Note: the PDK is modified. The flow below ran on IHP SG13G2 with a modified .lib file, in which the cells' delays, pin capacitances and power were randomly rescaled. The results are therefore not those of the original IHP SG13G2. The other PDK files (.lef, .gds, wire RC) are unchanged.

[config.mk]
export PLATFORM = ihp-sg13g2
export DESIGN_NAME = pkt_grant_ctrl
export DESIGN_NICKNAME = d
export VERILOG_FILES = /design/src/rtl/ravenoc_pkg.sv /design/src/rtl/flit_out_reg.sv /design/src/rtl/pkt_grant_ctrl.sv
export SDC_FILE = /design/constraint.sdc
export NUM_CORES = 1
export LEC_CHECK = 0
export BUFFER_PORTS_ARGS = -buffer_cell sg13g2_buf_2
export CAP_MARGIN = 20
export CORE_MARGIN = 17
export CORE_UTILIZATION = 25
export CTS_CLUSTER_DIAMETER = 120
export DETAILED_ROUTE_END_ITERATION = 7
export GPL_ROUTABILITY_DRIVEN = 0
export LIB_FILES = /design/modified/sg13g2_stdcell_typ_1p20V_25C.lib
export PLACE_DENSITY_LB_ADDON = 0.15
export SYNTH_ARGS = -nofsm -noshare
export SYNTH_HDL_FRONTEND = slang
export SYNTH_HIERARCHICAL = 1
export SYNTH_SLANG_ARGS = --single-unit
[constraint.sdc]
create_clock -name clk -period 3.6 [get_ports clk]
set_input_delay 0.18 -clock clk [delete_from_list [all_inputs] [get_ports clk]]
set_output_delay 0.18 -clock clk [all_outputs]
set_load 0.03 [all_outputs]
[src/rtl/ravenoc_pkg.sv]
// ravenoc_pkg: flit-type encoding, grant FSM states and default widths shared by the packet path.
package ravenoc_pkg;
  localparam int N_INPUTS_DEF = 4;
  localparam int FLIT_WIDTH_DEF = 34;
  typedef enum logic [1:0] {HEAD = 2'b00, BODY = 2'b01, TAIL = 2'b10, HEAD_TAIL = 2'b11} flit_type_t;
  typedef enum logic {IDLE, LOCKED} state_t;
  // The type field always occupies the two most significant bits of a flit.
  function automatic logic is_head(logic [1:0] t);
    return t == HEAD || t == HEAD_TAIL;
  endfunction
  function automatic logic is_tail(logic [1:0] t);
    return t == TAIL || t == HEAD_TAIL;
  endfunction
endpackage

[src/rtl/flit_out_reg.sv]
// flit_out_reg: single-entry valid/ready pipeline register, full throughput with hold on stall.
module flit_out_reg #(
  parameter int W = 34
) (
  input  logic         clk,
  input  logic         rst,
  input  logic [W-1:0] in_data,
  input  logic         in_valid,
  output logic         in_ready,
  output logic [W-1:0] data,
  output logic         valid,
  input  logic         out_ready
);
  logic load;
  assign in_ready = !valid || out_ready;
  assign load = in_valid && in_ready;
  always_ff @(posedge clk) begin
    if (rst) begin
      data <= '0;
      valid <= 1'b0;
    end else if (load) begin
      data <= in_data;
      valid <= 1'b1;
    end else if (out_ready) begin
      valid <= 1'b0;
    end
  end
  a_hold: assert property (@(posedge clk) disable iff (rst) valid && !out_ready |=> valid && $stable(data));
endmodule

[src/rtl/pkt_grant_ctrl.sv]
// pkt_grant_ctrl: locks onto the arbiter-granted input for one whole packet and forwards its flits.
// Priority advances via update_o when the packet's tail is accepted.
module pkt_grant_ctrl
  import ravenoc_pkg::*;
#(
  parameter int N_OF_INPUTS = N_INPUTS_DEF,
  parameter int FLIT_WIDTH = FLIT_WIDTH_DEF
) (
  input  logic                              clk,
  input  logic                              arst,
  input  logic [N_OF_INPUTS*FLIT_WIDTH-1:0] in_flit_i,
  input  logic [N_OF_INPUTS-1:0]            in_valid_i,
  output logic [N_OF_INPUTS-1:0]            in_ready_o,
  output logic [N_OF_INPUTS-1:0]            req_o,
  input  logic [N_OF_INPUTS-1:0]            grant_i,
  output logic                              update_o,
  output logic [FLIT_WIDTH-1:0]             out_flit_o,
  output logic                              out_valid_o,
  input  logic                              out_ready_i,
  output logic                              pkt_err_o
);
  localparam int SW = (N_OF_INPUTS > 1) ? $clog2(N_OF_INPUTS) : 1;
  state_t state, next_state;
  logic [SW-1:0] sel, next_sel, gidx;
  logic [FLIT_WIDTH-1:0] sel_flit;
  logic [1:0] sel_type;
  logic locked, idle, grant_ok, sel_valid, sel_ready, load;
  // Combinational outputs are forced low while reset is held, not just after the edge.
  assign locked = state == LOCKED && !arst;
  assign idle = state == IDLE && !arst;
  assign sel_flit = in_flit_i[sel*FLIT_WIDTH +: FLIT_WIDTH];
  assign sel_type = sel_flit[FLIT_WIDTH-1 -: 2];
  assign sel_valid = locked && in_valid_i[sel];
  assign load = sel_valid && sel_ready;
  assign update_o = load && is_tail(sel_type);
  assign in_ready_o = locked ? N_OF_INPUTS'(sel_ready) << sel : '0;
  assign grant_ok = idle && $onehot(grant_i) && |(grant_i & req_o);
  always_comb begin
    req_o = '0;
    gidx = '0;
    for (int i = 0; i < N_OF_INPUTS; i++) begin
      req_o[i] = idle && in_valid_i[i] && is_head(in_flit_i[i*FLIT_WIDTH + FLIT_WIDTH-1 -: 2]);
      if (grant_i[i]) gidx = SW'(i);
    end
  end
  always_comb begin
    next_state = state;
    next_sel = sel;
    if (grant_ok) begin
      next_state = LOCKED;
      next_sel = gidx;
    end else if (update_o) begin
      next_state = IDLE;
    end
  end
  always_ff @(posedge clk) begin
    if (arst) begin
      state <= IDLE;
      sel <= '0;
      pkt_err_o <= 1'b0;
    end else begin
      state <= next_state;
      sel <= next_sel;
      pkt_err_o <= pkt_err_o || (load && sel_type == HEAD);
    end
  end
  flit_out_reg #(.W(FLIT_WIDTH)) u_out (
    .clk(clk),
    .rst(arst),
    .in_data(sel_flit),
    .in_valid(sel_valid),
    .in_ready(sel_ready),
    .data(out_flit_o),
    .valid(out_valid_o),
    .out_ready(out_ready_i)
  );
  a_grant: assert property (@(posedge clk) disable iff (arst) $onehot0(grant_i));
endmodule

[ihp-sg13g2_excerpts/config.mk]
# Some lines of ihp-sg13g2/config.mk
# A value set with ?= is a default, which the design's own settings replace.
export DONT_USE_CELLS += \
sg13g2_lgcp_1 \
sg13g2_sighold \
sg13g2_slgcp_1 \
sg13g2_dfrbp_2
export CORE_MARGIN ?= 17.5
export PLACE_DENSITY ?= 0.65
export MIN_ROUTING_LAYER    ?= Metal2
export MAX_ROUTING_LAYER    ?= Metal5
[ihp-sg13g2_excerpts/tech.lef]
# Some lines of ihp-sg13g2/lef/sg13g2_tech.lef
LAYER Metal2
  TYPE ROUTING ;
  DIRECTION VERTICAL ;
  PITCH 0.48 ;
  WIDTH 0.20 ;
END Metal2
LAYER Metal3
  TYPE ROUTING ;
  DIRECTION HORIZONTAL ;
  PITCH 0.42 ;
  WIDTH 0.20 ;
END Metal3
LAYER Metal4
  TYPE ROUTING ;
  DIRECTION VERTICAL ;
  PITCH 0.48 ;
  WIDTH 0.20 ;
END Metal4
LAYER Metal5
  TYPE ROUTING ;
  DIRECTION HORIZONTAL ;
  PITCH 0.42 ;
  WIDTH 0.20 ;
END Metal5
# Some lines of ihp-sg13g2/lef/sg13g2_stdcell.lef
SITE CoreSite
  CLASS CORE ;
  SIZE 0.48 BY 3.78 ;
END CoreSite
[ihp-sg13g2_excerpts/setRC.tcl]
# Some lines of ihp-sg13g2/setRC.tcl
# Resistance in kohm and capacitance in pF, per um of wire. Final timing uses extracted values instead.
set_layer_rc -layer Metal2 -resistance 2.53519E-03 -capacitance 1.69121E-04
set_layer_rc -layer Metal3 -resistance 1.54329E-03 -capacitance 1.82832E-04
set_layer_rc -layer Metal4 -resistance 6.31424E-04 -capacitance 1.66454E-04
set_layer_rc -layer Metal5 -resistance 6.84051E-04 -capacitance 8.57431E-05
set_wire_rc -signal -resistance 2.07259E-03 -capacitance 1.73072E-04
set_wire_rc -clock -resistance 2.48603E-03 -capacitance 1.44812E-04
[ihp-sg13g2_excerpts/modified/cells.lib]
/* modified .lib: these are not the original PDK's values */
/* An excerpt, not the whole library; the values are the modified ones that the flow read. Cells:
   for some kinds of gate, the type with the most total area after synthesis (run 1). Some cells of
   the worst setup path after layout (run 1) are included. Some of that path's arcs have their delay
   table, with only the index points near the path's slews and loads. Where several tables fit an
   arc's edges, the slowest sets its delay; tables that set no delay on this path are left out.
   Further tables are examples, with their first few index points only. Other cells, attributes and
   tables are omitted. */
/* /design/modified/sg13g2_stdcell_typ_1p20V_25C.lib (modified) */
library (sg13g2_stdcell_typ_1p20V_25C) {
  delay_model : table_lookup;
  capacitive_load_unit (1,pf);
  leakage_power_unit : "1pW";
  time_unit : "1ns";
  voltage_unit : "1V";
  input_threshold_pct_fall : 50;
  input_threshold_pct_rise : 50;
  nom_voltage : 1.2;
  output_threshold_pct_fall : 50;
  output_threshold_pct_rise : 50;
  slew_lower_threshold_pct_fall : 20;
  slew_lower_threshold_pct_rise : 20;
  slew_upper_threshold_pct_fall : 80;
  slew_upper_threshold_pct_rise : 80;
  power_lut_template (POWER_7x7ds1) {
    variable_1 : input_transition_time;
    variable_2 : total_output_net_capacitance;
  }
  lu_table_template (TIMING_DELAY_7x7ds1) {
    variable_1 : input_net_transition;
    variable_2 : total_output_net_capacitance;
  }
  power_lut_template (passive_POWER_7x1ds1) {
    variable_1 : input_transition_time;
  }
  cell (sg13g2_a21oi_1) {
    area : 9.072;
    cell_leakage_power : 147.675;
    pin (Y) {
      direction : "output";
      function : "!((A1*A2)+B1)";
      timing () {
        related_pin : "A1";
        timing_sense : negative_unate;
        timing_type : combinational;
        cell_rise (TIMING_DELAY_7x7ds1) {
          index_1 ("0.0186, 0.0966");
          index_2 ("0.001, 0.0234");
          values ( \
            "0.0774018, 0.29486", \
            "0.119869, 0.348417" \
          );
        }
      }
    }
    pin (A1) {
      direction : "input";
      capacitance : 0.00253169;
    }
    pin (A2) {
      direction : "input";
      capacitance : 0.00256157;
    }
    pin (B1) {
      direction : "input";
      capacitance : 0.00241776;
    }
  }
  cell (sg13g2_and3_1) {
    area : 12.7008;
    cell_leakage_power : 234.659;
    pin (X) {
      direction : "output";
      function : "(A*B*C)";
      timing () {
        related_pin : "A";
        timing_sense : positive_unate;
        timing_type : combinational;
        cell_rise (TIMING_DELAY_7x7ds1) {
          index_1 ("0.0186, 0.0966");
          index_2 ("0.001, 0.0234, 0.039");
          values ( \
            "0.112376, 0.206885, 0.261839", \
            "0.152125, 0.247273, 0.302586" \
          );
        }
      }
    }
    pin (A) {
      direction : "input";
      capacitance : 0.00278929;
    }
    pin (B) {
      direction : "input";
      capacitance : 0.00276585;
    }
    pin (C) {
      direction : "input";
      capacitance : 0.00277473;
    }
  }
  cell (sg13g2_buf_1) {
    area : 7.2576;
    pin (X) {
      direction : "output";
      function : "A";
      timing () {
        related_pin : "A";
        timing_sense : positive_unate;
        timing_type : combinational;
        cell_rise (TIMING_DELAY_7x7ds1) {
          index_1 ("0.3294, 0.6408, 1.263");
          index_2 ("0.0648, 0.108");
          values ( \
            "0.352755, 0.48599", \
            "0.403637, 0.536378", \
            "0.476359, 0.609279" \
          );
        }
      }
    }
    pin (A) {
      direction : "input";
      capacitance : 0.00208232;
    }
  }
  cell (sg13g2_buf_16) {
    area : 45.36;
    cell_leakage_power : 2950.88;
    pin (X) {
      direction : "output";
      function : "A";
    }
    pin (A) {
      direction : "input";
      capacitance : 0.0156859;
    }
  }
  cell (sg13g2_dfrbpq_1) {
    area : 48.9888;
    cell_leakage_power : 536.042;
    pin (Q) {
      direction : "output";
      function : "IQ";
      timing () {
        related_pin : "CLK";
        timing_sense : non_unate;
        timing_type : rising_edge;
        cell_rise (TIMING_DELAY_7x7ds1) {
          index_1 ("0.0186, 0.0966");
          index_2 ("0.0648, 0.108");
          values ( \
            "0.40409, 0.547541", \
            "0.449575, 0.59312" \
          );
        }
      }
    }
    pin (CLK) {
      direction : "input";
      capacitance : 0.00285277;
      internal_power () {
        rise_power (passive_POWER_7x1ds1) {
          index_1 ("0.0186, 0.0966");
          values ( \
            "0.00784323, 0.00756895" \
          );
        }
      }
    }
    pin (D) {
      direction : "input";
      capacitance : 0.00146221;
    }
    pin (RESET_B) {
      direction : "input";
      capacitance : 0.00523926;
    }
    ff (IQ,IQN) {
      clear : "RESET_B'";
      clocked_on : "CLK";
      next_state : "D";
    }
  }
  cell (sg13g2_inv_1) {
    area : 5.4432;
    cell_leakage_power : 139.867;
    pin (Y) {
      direction : "output";
      function : "!(A)";
      timing () {
        related_pin : "A";
        timing_sense : negative_unate;
        timing_type : combinational;
        cell_rise (TIMING_DELAY_7x7ds1) {
          index_1 ("0.0186, 0.0966, 0.174");
          index_2 ("0.001, 0.0234");
          values ( \
            "0.0195365, 0.0806521", \
            "0.0378417, 0.12101", \
            "0.0469863, 0.152978" \
          );
        }
      }
    }
    pin (A) {
      direction : "input";
      capacitance : 0.00346961;
    }
  }
  cell (sg13g2_mux2_1) {
    area : 18.144;
    pin (X) {
      direction : "output";
      function : "(!S*A0)+(S*A1)";
      timing () {
        related_pin : "A1";
        timing_sense : positive_unate;
        timing_type : combinational;
        cell_fall (TIMING_DELAY_7x7ds1) {
          index_1 ("0.0186, 0.0966");
          index_2 ("0.001, 0.0234");
          values ( \
            "0.139671, 0.247346", \
            "0.185292, 0.294389" \
          );
        }
      }
    }
    pin (A0) {
      direction : "input";
      capacitance : 0.00289177;
    }
    pin (A1) {
      direction : "input";
      capacitance : 0.00299999;
    }
    pin (S) {
      direction : "input";
      capacitance : 0.00525232;
    }
  }
  cell (sg13g2_mux4_1) {
    area : 38.1024;
    cell_leakage_power : 674.214;
    pin (X) {
      direction : "output";
      function : "(A0*(!S0*!S1))+(A1*(S0*!S1))+(A2*(!S0*S1))+(A3*(S0*S1))";
      timing () {
        related_pin : "S0";
        timing_sense : negative_unate;
        timing_type : combinational;
        when : "(A2 * !A3 * S1)";
        cell_fall (TIMING_DELAY_7x7ds1) {
          index_1 ("0.174, 0.3294, 0.6408, 1.263");
          index_2 ("0.001, 0.0234");
          values ( \
            "0.373946, 0.490176", \
            "0.427461, 0.543416", \
            "0.507411, 0.623752", \
            "0.623503, 0.740616" \
          );
        }
      }
      internal_power () {
        related_pin : "S1";
        rise_power (POWER_7x7ds1) {
          index_1 ("0.0186, 0.0966");
          index_2 ("0.001, 0.0234, 0.039");
          values ( \
            "0.00691592, 0.00719417, 0.00723667", \
            "0.00718878, 0.00752581, 0.00754795" \
          );
        }
      }
    }
    pin (A0) {
      direction : "input";
      capacitance : 0.0028937;
    }
    pin (A1) {
      direction : "input";
      capacitance : 0.00287013;
    }
    pin (A2) {
      direction : "input";
      capacitance : 0.00289229;
    }
    pin (A3) {
      direction : "input";
      capacitance : 0.00295652;
    }
    pin (S0) {
      direction : "input";
      capacitance : 0.00857873;
    }
    pin (S1) {
      direction : "input";
      capacitance : 0.00521877;
    }
  }
  cell (sg13g2_nand2b_1) {
    area : 9.072;
    cell_leakage_power : 131.19;
    pin (Y) {
      direction : "output";
      function : "!(!A_N*B)";
      timing () {
        related_pin : "A_N";
        timing_sense : positive_unate;
        timing_type : combinational;
        cell_rise (TIMING_DELAY_7x7ds1) {
          index_1 ("0.0186, 0.0966");
          index_2 ("0.001, 0.0234, 0.039");
          values ( \
            "0.0583407, 0.131671, 0.180414", \
            "0.095694, 0.169663, 0.218616" \
          );
        }
      }
    }
    pin (A_N) {
      direction : "input";
      capacitance : 0.0022646;
    }
    pin (B) {
      direction : "input";
      capacitance : 0.00305562;
    }
  }
  cell (sg13g2_nor2b_1) {
    area : 9.072;
    cell_leakage_power : 151.099;
    pin (Y) {
      direction : "output";
      function : "!(A+!B_N)";
      timing () {
        related_pin : "B_N";
        timing_sense : positive_unate;
        timing_type : combinational;
        cell_fall (TIMING_DELAY_7x7ds1) {
          index_1 ("0.0186, 0.0966, 0.174");
          index_2 ("0.001, 0.0234");
          values ( \
            "0.0695359, 0.133244", \
            "0.108942, 0.174044", \
            "0.133404, 0.199663" \
          );
        }
      }
      internal_power () {
        related_pin : "B_N";
        rise_power (POWER_7x7ds1) {
          index_1 ("0.0186, 0.0966");
          index_2 ("0.001, 0.0234");
          values ( \
            "0.00353633, 0.00367189", \
            "0.00345558, 0.0036291" \
          );
        }
      }
    }
    pin (A) {
      direction : "input";
      capacitance : 0.00245572;
    }
    pin (B_N) {
      direction : "input";
      capacitance : 0.00190338;
    }
  }
  cell (sg13g2_tiehi) {
    area : 7.2576;
    cell_leakage_power : 102.777;
    pin (L_HI) {
      direction : "output";
      function : "1";
    }
  }
  cell (sg13g2_xnor2_1) {
    area : 14.5152;
    cell_leakage_power : 272.674;
    pin (Y) {
      direction : "output";
      function : "!(A^B)";
      timing () {
        related_pin : "A";
        timing_sense : non_unate;
        timing_type : combinational;
        cell_rise (TIMING_DELAY_7x7ds1) {
          index_1 ("0.0186, 0.0966");
          index_2 ("0.001, 0.0234, 0.039");
          values ( \
            "0.0630995, 0.216241, 0.320563", \
            "0.0950478, 0.253556, 0.3583" \
          );
        }
      }
    }
    pin (A) {
      direction : "input";
      capacitance : 0.00522826;
    }
    pin (B) {
      direction : "input";
      capacitance : 0.00473213;
    }
  }
}
The following results are with the modified .lib, not the original.
# Cells and area after synthesis (run 1), for the excerpt's cell types
# synth_cell_usage
cell	n	area_um2
dfrbpq_1	39	1910.6
mux4_1	35	1333.6
nor2b_1	70	635.0
mux2_1	32	580.6
buf_16	3	136.1
buf_1	11	79.8
and3_1	5	63.5
xnor2_1	4	58.1
a21oi_1	4	36.3
inv_1	6	32.7
nand2b_1	2	18.1
tiehi	2	14.5
types not in the excerpt (13)	33	368.3
total	246	5267.2

# Cell delays on the worst setup path of the routed design (run 1)
# With extracted wires. A load is pins plus wire; the timer also models wire resistance, so a delay can differ from the table's value at that load.
# layout_path_start
path_type	flip-flop to flip-flop
launch_clock_arrival_ns	0.1891
# layout_path_arcs
cell	pins	edge_in_out	input_wire_delay_ns	input_slew_ns	load_pF	arc_delay_ns
dfrbpq_1	CLK->Q	rise->rise	0.0000	0.0315	0.0724	0.4365
buf_1	A->X	rise->rise	0.0003	0.3554	0.0954	0.4506
buf_1	A->X	rise->rise	0.0009	0.4338	0.1017	0.4820
mux4_1	S0->X	rise->fall	0.0023	0.4619	0.0036	0.4752
nor2b_1	B_N->Y	fall->fall	0.0000	0.0711	0.0046	0.1063
mux2_1	A1->X	fall->fall	0.0000	0.0474	0.0040	0.1712
# layout_path_end
arrival_time_ns	2.3146
required_time_ns	3.6421
slack_ns	1.3276

The following results are with the modified .lib, not the original.
==> flow_summary_export.csv, run 1 <==
group,metric,value,unit
run_status,status,"complete, no violations",
grt,gr-usage-all-layers,5.83,%
layout,area_growth,40.4,%
drt,routed_wl,14300,um
clock_network,cts.sinks,39,
timing,period_share,63.1,%
flow_run,cap_violations,0,
drt,dr.pass1.iters,4,
clock_network,cts_tree,"done",
place,dpl.hpwl,12300,um
critical_path,start_kind,"flop",
synth,syn_inst,246,
timing,tightest_slew,0.462,ns
critical_path,crit_fanout,8,
timing,skew,0.00243,ns
clock_network,cts_resized,0,
critical_path,worstPathArrival,2.31,ns
floorplanning,fp.coreArea,20200,um2
synth,syn_avg_cell_area,21.4,um2
clock_network,hold_buffers,0,
layout,final_common_cell,"buf_2",
synth,synthFlopType,"dfrbpq_1",
clock_network,clockBufferDepth,2,
pwr,ir_drop,1.39,mV
drt,drtAntennaViolNets,0,
clock_network,insertion_delay,0.19,ns
timing,fin_ws,1.33,ns
drt,routedWlPerCell,29.2,um
clock_network,clkTransAtPathRegs,0.03,ns
layout,nFillCells,1321,
drt,via_count,2507,
grt,grt_max_degree,9,
layout,n_antenna_cell,0,
critical_path,critPathKind,"reg -> reg",
clock_network,postCtsSetupBuffers,0,
timing,finalHoldViolations,0,
timing,fin_setup_tns,0,ns
floorplanning,die_w,179,um
timing,slew_violations,0,
min_path,hold_class,"in -> reg",
grt,grt.overflow.total,0,
timing,finalSetupViolations,0,
place,pre_cts_ws,1.27,ns
timing,max_freq,0.440,GHz
place,port-buffer-count,191,
grt,antenna_found_initial,0,
layout,fin_util,36.6,%
timing,period_minus_slack,2.27,ns
layout,finalInstanceArea,7400,um2
drt,vias_per_cell,5.11,
floorplanning,placementRows,37,
layout,final_nets,639,
pwr,total_power,972,uW
layout,layout.cells.most_common_list,"192 x buf_2, 70 x nor2b_1, 39 x dfrbpq_1, 39 x tiehi, 35 x mux4_1",
critical_path,cp-end-kind,"flop",
critical_path,r2r_cells,5,
floorplanning,pin_count,192,
grt,grt_pass1_wl,20600,um
synth,ys_seq_area_share,36.3,%
drt,post-route-drc-count,0,
min_path,holdPathStages,4,
clock_network,cts_max_level,3,
clock_network,clockRootBuffer,"buf_8",
floorplanning,start_util,26.1,%
critical_path,required,3.64,ns
drt,drt_iter0_drc,96,
floorplanning,die-area,32100,um2
timing,rsz0062_at_grt,"false",
floorplanning,die_h,179,um
clock_network,numCtsBuffers,9,
pwr,p_leak,1.47,uW
synth,netlist_area,5270,um2
floorplanning,n_tap_cell,0,
synth,synth.ff_latch_count,39,
timing,drv_fanout,0,
place,postPlaceCellArea,7180,um2
pwr,p_per_area,131,nW/um2
synth,yosys_warnings,4,
grt,grt_pass1_vias,2909,
timing,slew_headroom,81.6,%
layout,final_layout_size_suffix_gt1_share,42.2,%
synth,ys_types,25,
[logic make-up after synthesis]
family	synth area share (%)
XOR/XNOR	1.10
buffers and inverters	6.20
other	0.276
multiplexers	37.9
AO/OA/AOI/OAI	1.17
AND/OR/NAND/NOR	17.1
flip-flops	36.3
[worst max-delay path: stages (launching register included)]
cell and delay, ns:
dfrbpq_1 0.44, buf_1 0.45, buf_1 0.48, mux4_1 0.48, nor2b_1 0.11, mux2_1 0.17
[sequential cells by signal, indices dropped and copies added, names as in the netlist]
signal,flops
sel,2
pkt_err_o,1
u_out/data,34
state,1
u_out/valid,1
[final timing paths]
path,slack (ns),start,end
max reg2reg,1.33,sel[0],u_out/data[16]
min reg2reg,0.38,pkt_err_o,pkt_err_o
max,1.33,sel[0],u_out/data[16]
min,0.29,arst,state
[final cells by class]
type / count / area (um2) / share of cell area, %
clock buffer: 9 / 212 / 2.87
clock inverter: 1 / 5.44 / 0.0736
inverter: 6 / 32.7 / 0.442
multi-input combinational: 178 / 3020 / 40.8
sequential: 39 / 1910 / 25.8
tie: 39 / 283 / 3.83
timing repair buffer: 219 / 1940 / 26.2
[layer usage]
layer / vias up / wire, um / global-route usage, %
Metal3: 9 / 7120 / 10.7
Metal4: 0 / 73 / 0
Metal2: 1091 / 7120 / 12.8
Metal1: 1407 / - / -
Metal5: - / 0 / 0
[power by group]
part / switching (uW) / total (uW) / internal, uW
Sequential: 5.78 / 434 / 429
Combinational: 79.3 / 208 / 129
Clock: 120 / 330 / 208
[Yosys cell counts, drive strengths merged (2+ instances only)]
| library cell | n | area share [%] |
|---|---|---|
| nor2b | 70 | 12 |
| dfrbpq | 39 | 36 |
| mux2 | 36 | 13 |
| mux4 | 35 | 25 |
| buf | 21 | 5.6 |
| nor2 | 8 | 1.2 |
| inv | 6 | 0.62 |
| and3 | 5 | 1.2 |
| a21oi | 4 | 0.69 |
| nor4 | 4 | 0.83 |
| xnor2 | 4 | 1.1 |
| and2 | 3 | 0.52 |
| nand2b | 3 | 0.62 |
| nor3 | 2 | 0.34 |
| tiehi | 2 | 0.28 |
[through the flow]
stage	hold slack [ns]	cells
final	0.291	491
after global routing	0.290	491
after CTS	0.284	491
after detailed placement	0.386	481
after global placement	0.391	481
after floorplan	0.413	283
Note: power is estimated with default switching activity, not from simulation.
==> inputs of run 2 (changes only) <==
- ABC_AREA: unset -> 1
- clock period: 3.6 -> 2 ns (I/O delays scaled with it)
The following results are with the modified .lib, not the original.
==> flow_summary_export.csv, run 2 <==
group,metric,value,unit
min_path,hold_class,"in -> reg",
floorplanning,n_tap_cell,0,
critical_path,r2r_setup_slack,0.34,ns
synth,yosysMostFrequentCell,"inv_1",
floorplanning,pin_count,192,
layout,finalNonFillerCells,817,
synth,ys_seq_area_share,30.0,%
drt,metal4_length,310,um
timing,finalSetupViolations,0,
synth,synthFlopType,"dfrbpq_1",
grt,gr-usage-all-layers,6.80,%
critical_path,cp-end-kind,"primary output",
layout,area_growth,35.2,%
min_path,holdPathStages,2,
synth,synth_top_area_share,30.0,%
timing,tightest_slew,0.228,ns
clock_network,cts_tree,"done",
drt,dr.pass1.iters,4,
grt,grt_max_degree,9,
drt,drt-metal2-wl,10100,um
layout,final_nets,965,
min_path,min_to,"pkt_err_o",
critical_path,required,1.90,ns
synth,synth_top_area_cell,"dfrbpq_1",
place,dp_cells,807,
layout,largest_reg_flops,34,
clock_network,clockRootBuffer,"buf_8",
drt,drtAntennaViolNets,0,
pwr,swShare,26.8,%
timing,skew,0.00176,ns
place,port-buffer-count,191,
min_path,min-delay-start,"arst",
clock_network,cts.sinks,39,
critical_path,r2r_cells,10,
flow_run,cap_violations,0,
pwr,p_per_area,220,nW/um2
layout,final_layout_size_suffix_gt1_share,35.3,%
floorplanning,fp.coreArea,24600,um2
layout,final_common_cell,"buf_2",
floorplanning,die_h,194,um
critical_path,critPathKind,"reg -> out",
critical_path,worstPathArrival,1.71,ns
timing,slew_headroom,90.9,%
critical_path,rr_endpoint,"u_out/data[9]",
critical_path,rr_startpoint,"sel[0]",
layout,finalInstanceArea,8610,um2
clock_network,numCtsBuffers,9,
timing,period_minus_slack,1.81,ns
layout,regMostFlops,"u_out/data",
timing,fin_setup_tns,0,ns
synth,ys_top_cells_by_area,"dfrbpq_1 30%, o21ai_1 14%, inv_1 9.5%",
clock_network,cts_max_level,3,
synth,synth.ff_latch_count,39,
pwr,switchingPower,508,uW
layout,n_antenna_cell,0,
timing,slew_violations,0,
synth,syn_avg_cell_area,11.4,um2
pwr,p_clk_share,31.0,%
synth,netlist_area,6370,um2
drt,vias_per_cell,4.90,
synth,synth_common_cells,"111 x inv_1, 99 x o21ai_1, 54 x nand2_1",
floorplanning,placementRows,41,
grt,antenna_found_initial,0,
floorplanning,die-area,37500,um2
pwr,pwr-share-comb,26.8,%
synth,syn_inst,560,
critical_path,crit_fanout,8,
pwr,seqPwrFrac,42.1,%
run_status,status,"complete, no violations",
clock_network,clkTransAtPathRegs,0.03,ns
place,postPlaceCellArea,8380,um2
pwr,internal-power,1390,uW
grt,grt_pass1_wl,28800,um
layout,reg.largest.list,"u_out/data: 34 flops, sel: 2 flops",
grt,grt.overflow.total,0,
drt,routedWlPerCell,23.5,um
floorplanning,start_util,25.9,%
synth,ys_types,24,
pwr,p_leak,1.80,uW
layout,layout.cells.most_common_list,"199 x buf_2, 112 x inv_1, 99 x o21ai_1",
critical_path,start_kind,"flop",
grt,grt_pass1_vias,4340,
drt,via_count,4006,
timing,max_freq,0.552,GHz
place,dpl.hpwl,16700,um
clock_network,insertion_delay,0.19,ns
drt,post-route-drc-count,0,
drt,drt_iter0_drc,185,
timing,rsz0062_at_grt,"false",
drt,routed_wl,19200,um
timing,fin_hold_ws,0.147,ns
floorplanning,die_w,194,um
synth,yosys_warnings,4,
clock_network,clockBufferDepth,2,
timing,drv_fanout,0,
timing,finalHoldViolations,0,
timing,period_share,90.6,%
drt,wl_metal3,8820,um
pwr,ir_drop,9.06,mV
## run 2: worst max path at each step
stage | start | end | slack [ns] | cells past startpoint
after floorplan | state | u_out/data[0] | 0.71 | 9
after global placement | sel[0] | update_o | 0.29 | 8
after detailed placement | sel[0] | update_o | 0.27 | 8
after CTS | sel[0] | update_o | 0.04 | 8
after global routing | sel[0] | update_o | 0.04 | 8
final | sel[0] | update_o | 0.19 | 8
## run 2: cells by family (layout without fill, tap and decap cells)
kind of cell / count (synthesis) / count (layout) / share of synthesized area [%]
other cells: 2 / 39 / 0.228
flops: 39 / 39 / 30.0
xor+xnor: 4 / 4 / 0.912
simple gates: 230 / 230 / 33.4
compound gates: 134 / 134 / 19.1
buf+inv: 151 / 371 / 16.4
## run 2: metrics by stage
step,power (uW),util (%),worst slack [ns]
2_1_floorplan,1110,-,0.713
6_report,1900,35.0,0.187
3_3_place_gp,1310,34.0,0.291
4_1_cts,1910,34.9,0.0374
5_1_grt,2010,35.0,0.0388
3_5_place_dp,1320,34.0,0.271
## run 2: power by group through the flow
stage / registers, uW / logic (uW) / clock network [uW]
after floorplan: 834 / 274 / 0
after global placement: 806 / 506 / 0
after detailed placement: 807 / 509 / 0
after CTS: 799 / 511 / 604
after global routing: 802 / 570 / 635
final: 799 / 509 / 589
## run 2: worst max-delay path, stage by stage (launching register included)
cell and delay (ns):
dfrbpq_1 0.30, buf_2 0.18, buf_1 0.18, buf_2 0.18, nand2_1 0.08, nand3_1 0.07
and2_1 0.17, nor2b_2 0.19, buf_2 0.16
## run 2: layout make-up
| class | count | area, um2 |
|---|---|---|
| sequential | 39 | 1910 |
| inverter | 114 | 633 |
| clock inverter | 1 | 5.44 |
| clock buffer | 9 | 212 |
| multi-input combinational | 368 | 3400 |
| tie | 39 | 283 |
| timing repair buffer | 247 | 2160 |
| fill | 1734 | 16000 |
## run 2: what timing repair did
item,CTS,global route
endpoints found under the setup margin,0,1
gates resized for setup,0,4
hold buffers,0,0
setup buffers,0,0
## run 2: metal layers
metal	share of wire (%)	global-route usage [%]
Metal4	1.6	0.225
Metal2	52	16.1
Metal5	0	0
Metal3	46	11.3
==> inputs of run 3 (changes only) <==
--- a/config.mk
+++ b/config.mk
@@ -11,4 +11,5 @@
 export CORE_MARGIN = 17
 export CORE_UTILIZATION = 25
+export CTS_BUF_LIST = sg13g2_buf_4
 export CTS_CLUSTER_DIAMETER = 120
 export DETAILED_ROUTE_END_ITERATION = 7
==> constraint.sdc (replaced) <==
create_clock -name clk -period 2 [get_ports clk]
set_input_delay 0.4 -clock clk [delete_from_list [all_inputs] [get_ports clk]]
set_output_delay 0.4 -clock clk [all_outputs]
set_load 0.03 [all_outputs]
The following results are with the modified .lib, not the original.
==> flow_summary_export.csv, run 3 (same netlist as run 2, synthesis figures left out) <==
group,metric,value,unit
run_status,status,"complete, no violations",
floorplanning,start_util,25.9,%
pwr,ir_drop,8.23,mV
floorplanning,die-area,37500,um2
critical_path,cp_slowest_cell,"dfrbpq_2",
place,pre_cts_ws,0.159,ns
drt,via_count,3975,
pwr,p_leak,1.79,uW
floorplanning,pin_count,192,
critical_path,path_delay_family,"simple AND/OR/NAND/NOR gates",
timing,slew_violations,0,
timing,period_share,93.1,%
drt,drt_iter0_drc,137,
layout,n_antenna_cell,0,
clock_network,insertion_delay,0.26,ns
floorplanning,fp.coreArea,24600,um2
clock_network,cts_tree,"done",
floorplanning,die_h,194,um
floorplanning,n_tap_cell,0,
clock_network,cts_max_level,3,
timing,fin_setup_tns,0,ns
grt,grt_pass1_wl,28600,um
drt,post-route-drc-count,0,
grt,grt_pass1_vias,4310,
clock_network,clkTransAtPathRegs,0.05,ns
layout,reg.largest.list,"u_out/data: 34 flops, sel: 2 flops",
critical_path,start_kind,"flop",
grt,grt_max_degree,9,
layout,regMostFlops,"u_out/data",
layout,layout.cells.most_common_list,"196 x buf_2, 112 x inv_1, 99 x o21ai_1",
critical_path,required,1.60,ns
drt,drtAntennaViolNets,0,
pwr,p_per_area,197,nW/um2
critical_path,cp-end-kind,"primary output",
layout,final_common_cell,"buf_2",
place,port-buffer-count,191,
layout,final_nets,966,
min_path,hold_class,"in -> reg",
clock_network,clockBufferDepth,2,
timing,period_minus_slack,1.86,ns
clock_network,clockRootBuffer,"buf_4",
clock_network,numCtsBuffers,9,
drt,vias_per_cell,4.86,
clock_network,postCtsSetupBuffers,0,
drt,routedWlPerCell,23.5,um
layout,area_growth,34.3,%
layout,largest_reg_flops,34,
floorplanning,placementRows,41,
timing,drv_fanout,0,
timing,finalHoldViolations,0,
critical_path,critPathKind,"reg -> out",
drt,routed_wl,19200,um
critical_path,crit_buf_inv,2,
floorplanning,die_w,194,um
timing,tightest_slew,0.264,ns
critical_path,worstPathArrival,1.46,ns
flow_run,cap_violations,0,
timing,fin_ws,0.138,ns
critical_path,path_cells,"buf_2, nand2_1, o21ai_1, nand2_1, o21ai_1, nand2_2, nor2b_2, buf_2",
layout,final_layout_size_suffix_gt1_share,35.5,%
critical_path,r2r_setup_slack,0.30,ns
timing,max_freq,0.537,GHz
critical_path,crit_fanout,8,
grt,antenna_found_initial,0,
grt,grt.overflow.total,0,
timing,skew,0.00575,ns
place,dpl.hpwl,16700,um
critical_path,critPathMaxStageDelay,0.29,ns
timing,slew_headroom,89.5,%
grt,gr-usage-all-layers,6.78,%
timing,rsz0062_at_grt,"false",
timing,finalSetupViolations,0,
clock_network,cts.sinks,39,
drt,dr.pass1.iters,4,
[run 3: cell count changes in the layout (fill, tap and decap cells not counted)]
cell	delta
buf_4	+12
buf_1	+1
dfrbpq_2	+2
buf_2	-3
buf_8	-9
dfrbpq_1	-2
[run 3: worst register-to-register path, stage delays in order (launching register included)]
cell,delay (ns)
dfrbpq_2,0.29
buf_2,0.18
buf_1,0.24
buf_1,0.23
buf_1,0.17
o21ai_1,0.09
o21ai_1,0.10
inv_1,0.05
nand3_1,0.05
nand2_1,0.08
nor2b_2,0.06
[run 3: area by class of cell]
class	count	area (um2)
Clock buffer	9	131
Clock inverter	1	5.44
Multi-Input combinational cell	368	3400
Sequential cell	39	1910
Tie cell	39	283
Timing Repair Buffer	248	2180
Inverter	114	633
Fill cell	1750	16100
[run 3: what timing repair did]
action	4_1_cts	5_1_grt
setup endpoints to repair	1	3
resized for setup	2	5
hold buffers	0	0
[run 3: final timing paths]
check                                endpoint      start  cells after the start
worst min-delay path                pkt_err_o       arst                      2
worst max-delay path                 update_o     sel[0]                      8
worst max register to register  u_out/data[7]     sel[0]                     10
worst min register to register      pkt_err_o  pkt_err_o                      2
[run 3: routing by layer]
layer	up-vias	global-route usage (%)	wire length, um
Metal5	-	0	6
Metal4	2	0.0711	184
Metal3	37	11.1	8640
Metal2	1700	16.6	10400
Metal1	2236	-	-
[run 3: report_power, final]
group          switching, uW  internal, uW  total (uW)
combinational            281           229         510
sequential              16.7           782         799
clock                    186           188         375
[run 3: metrics by stage]
step                instance area [um2]  utilization [%]  std cells  total power, uW  hold WS [ns]
floorplan                          6640                -        597             1110         0.386
global placement                   8400             34.1        808             1310         0.378
detailed placement                 8400             34.1        808             1320         0.374
CTS                                8540             34.7        818             1700         0.352
global route                       8550             34.7        818             1800         0.349
finish                             8550             34.7        818             1680         0.374
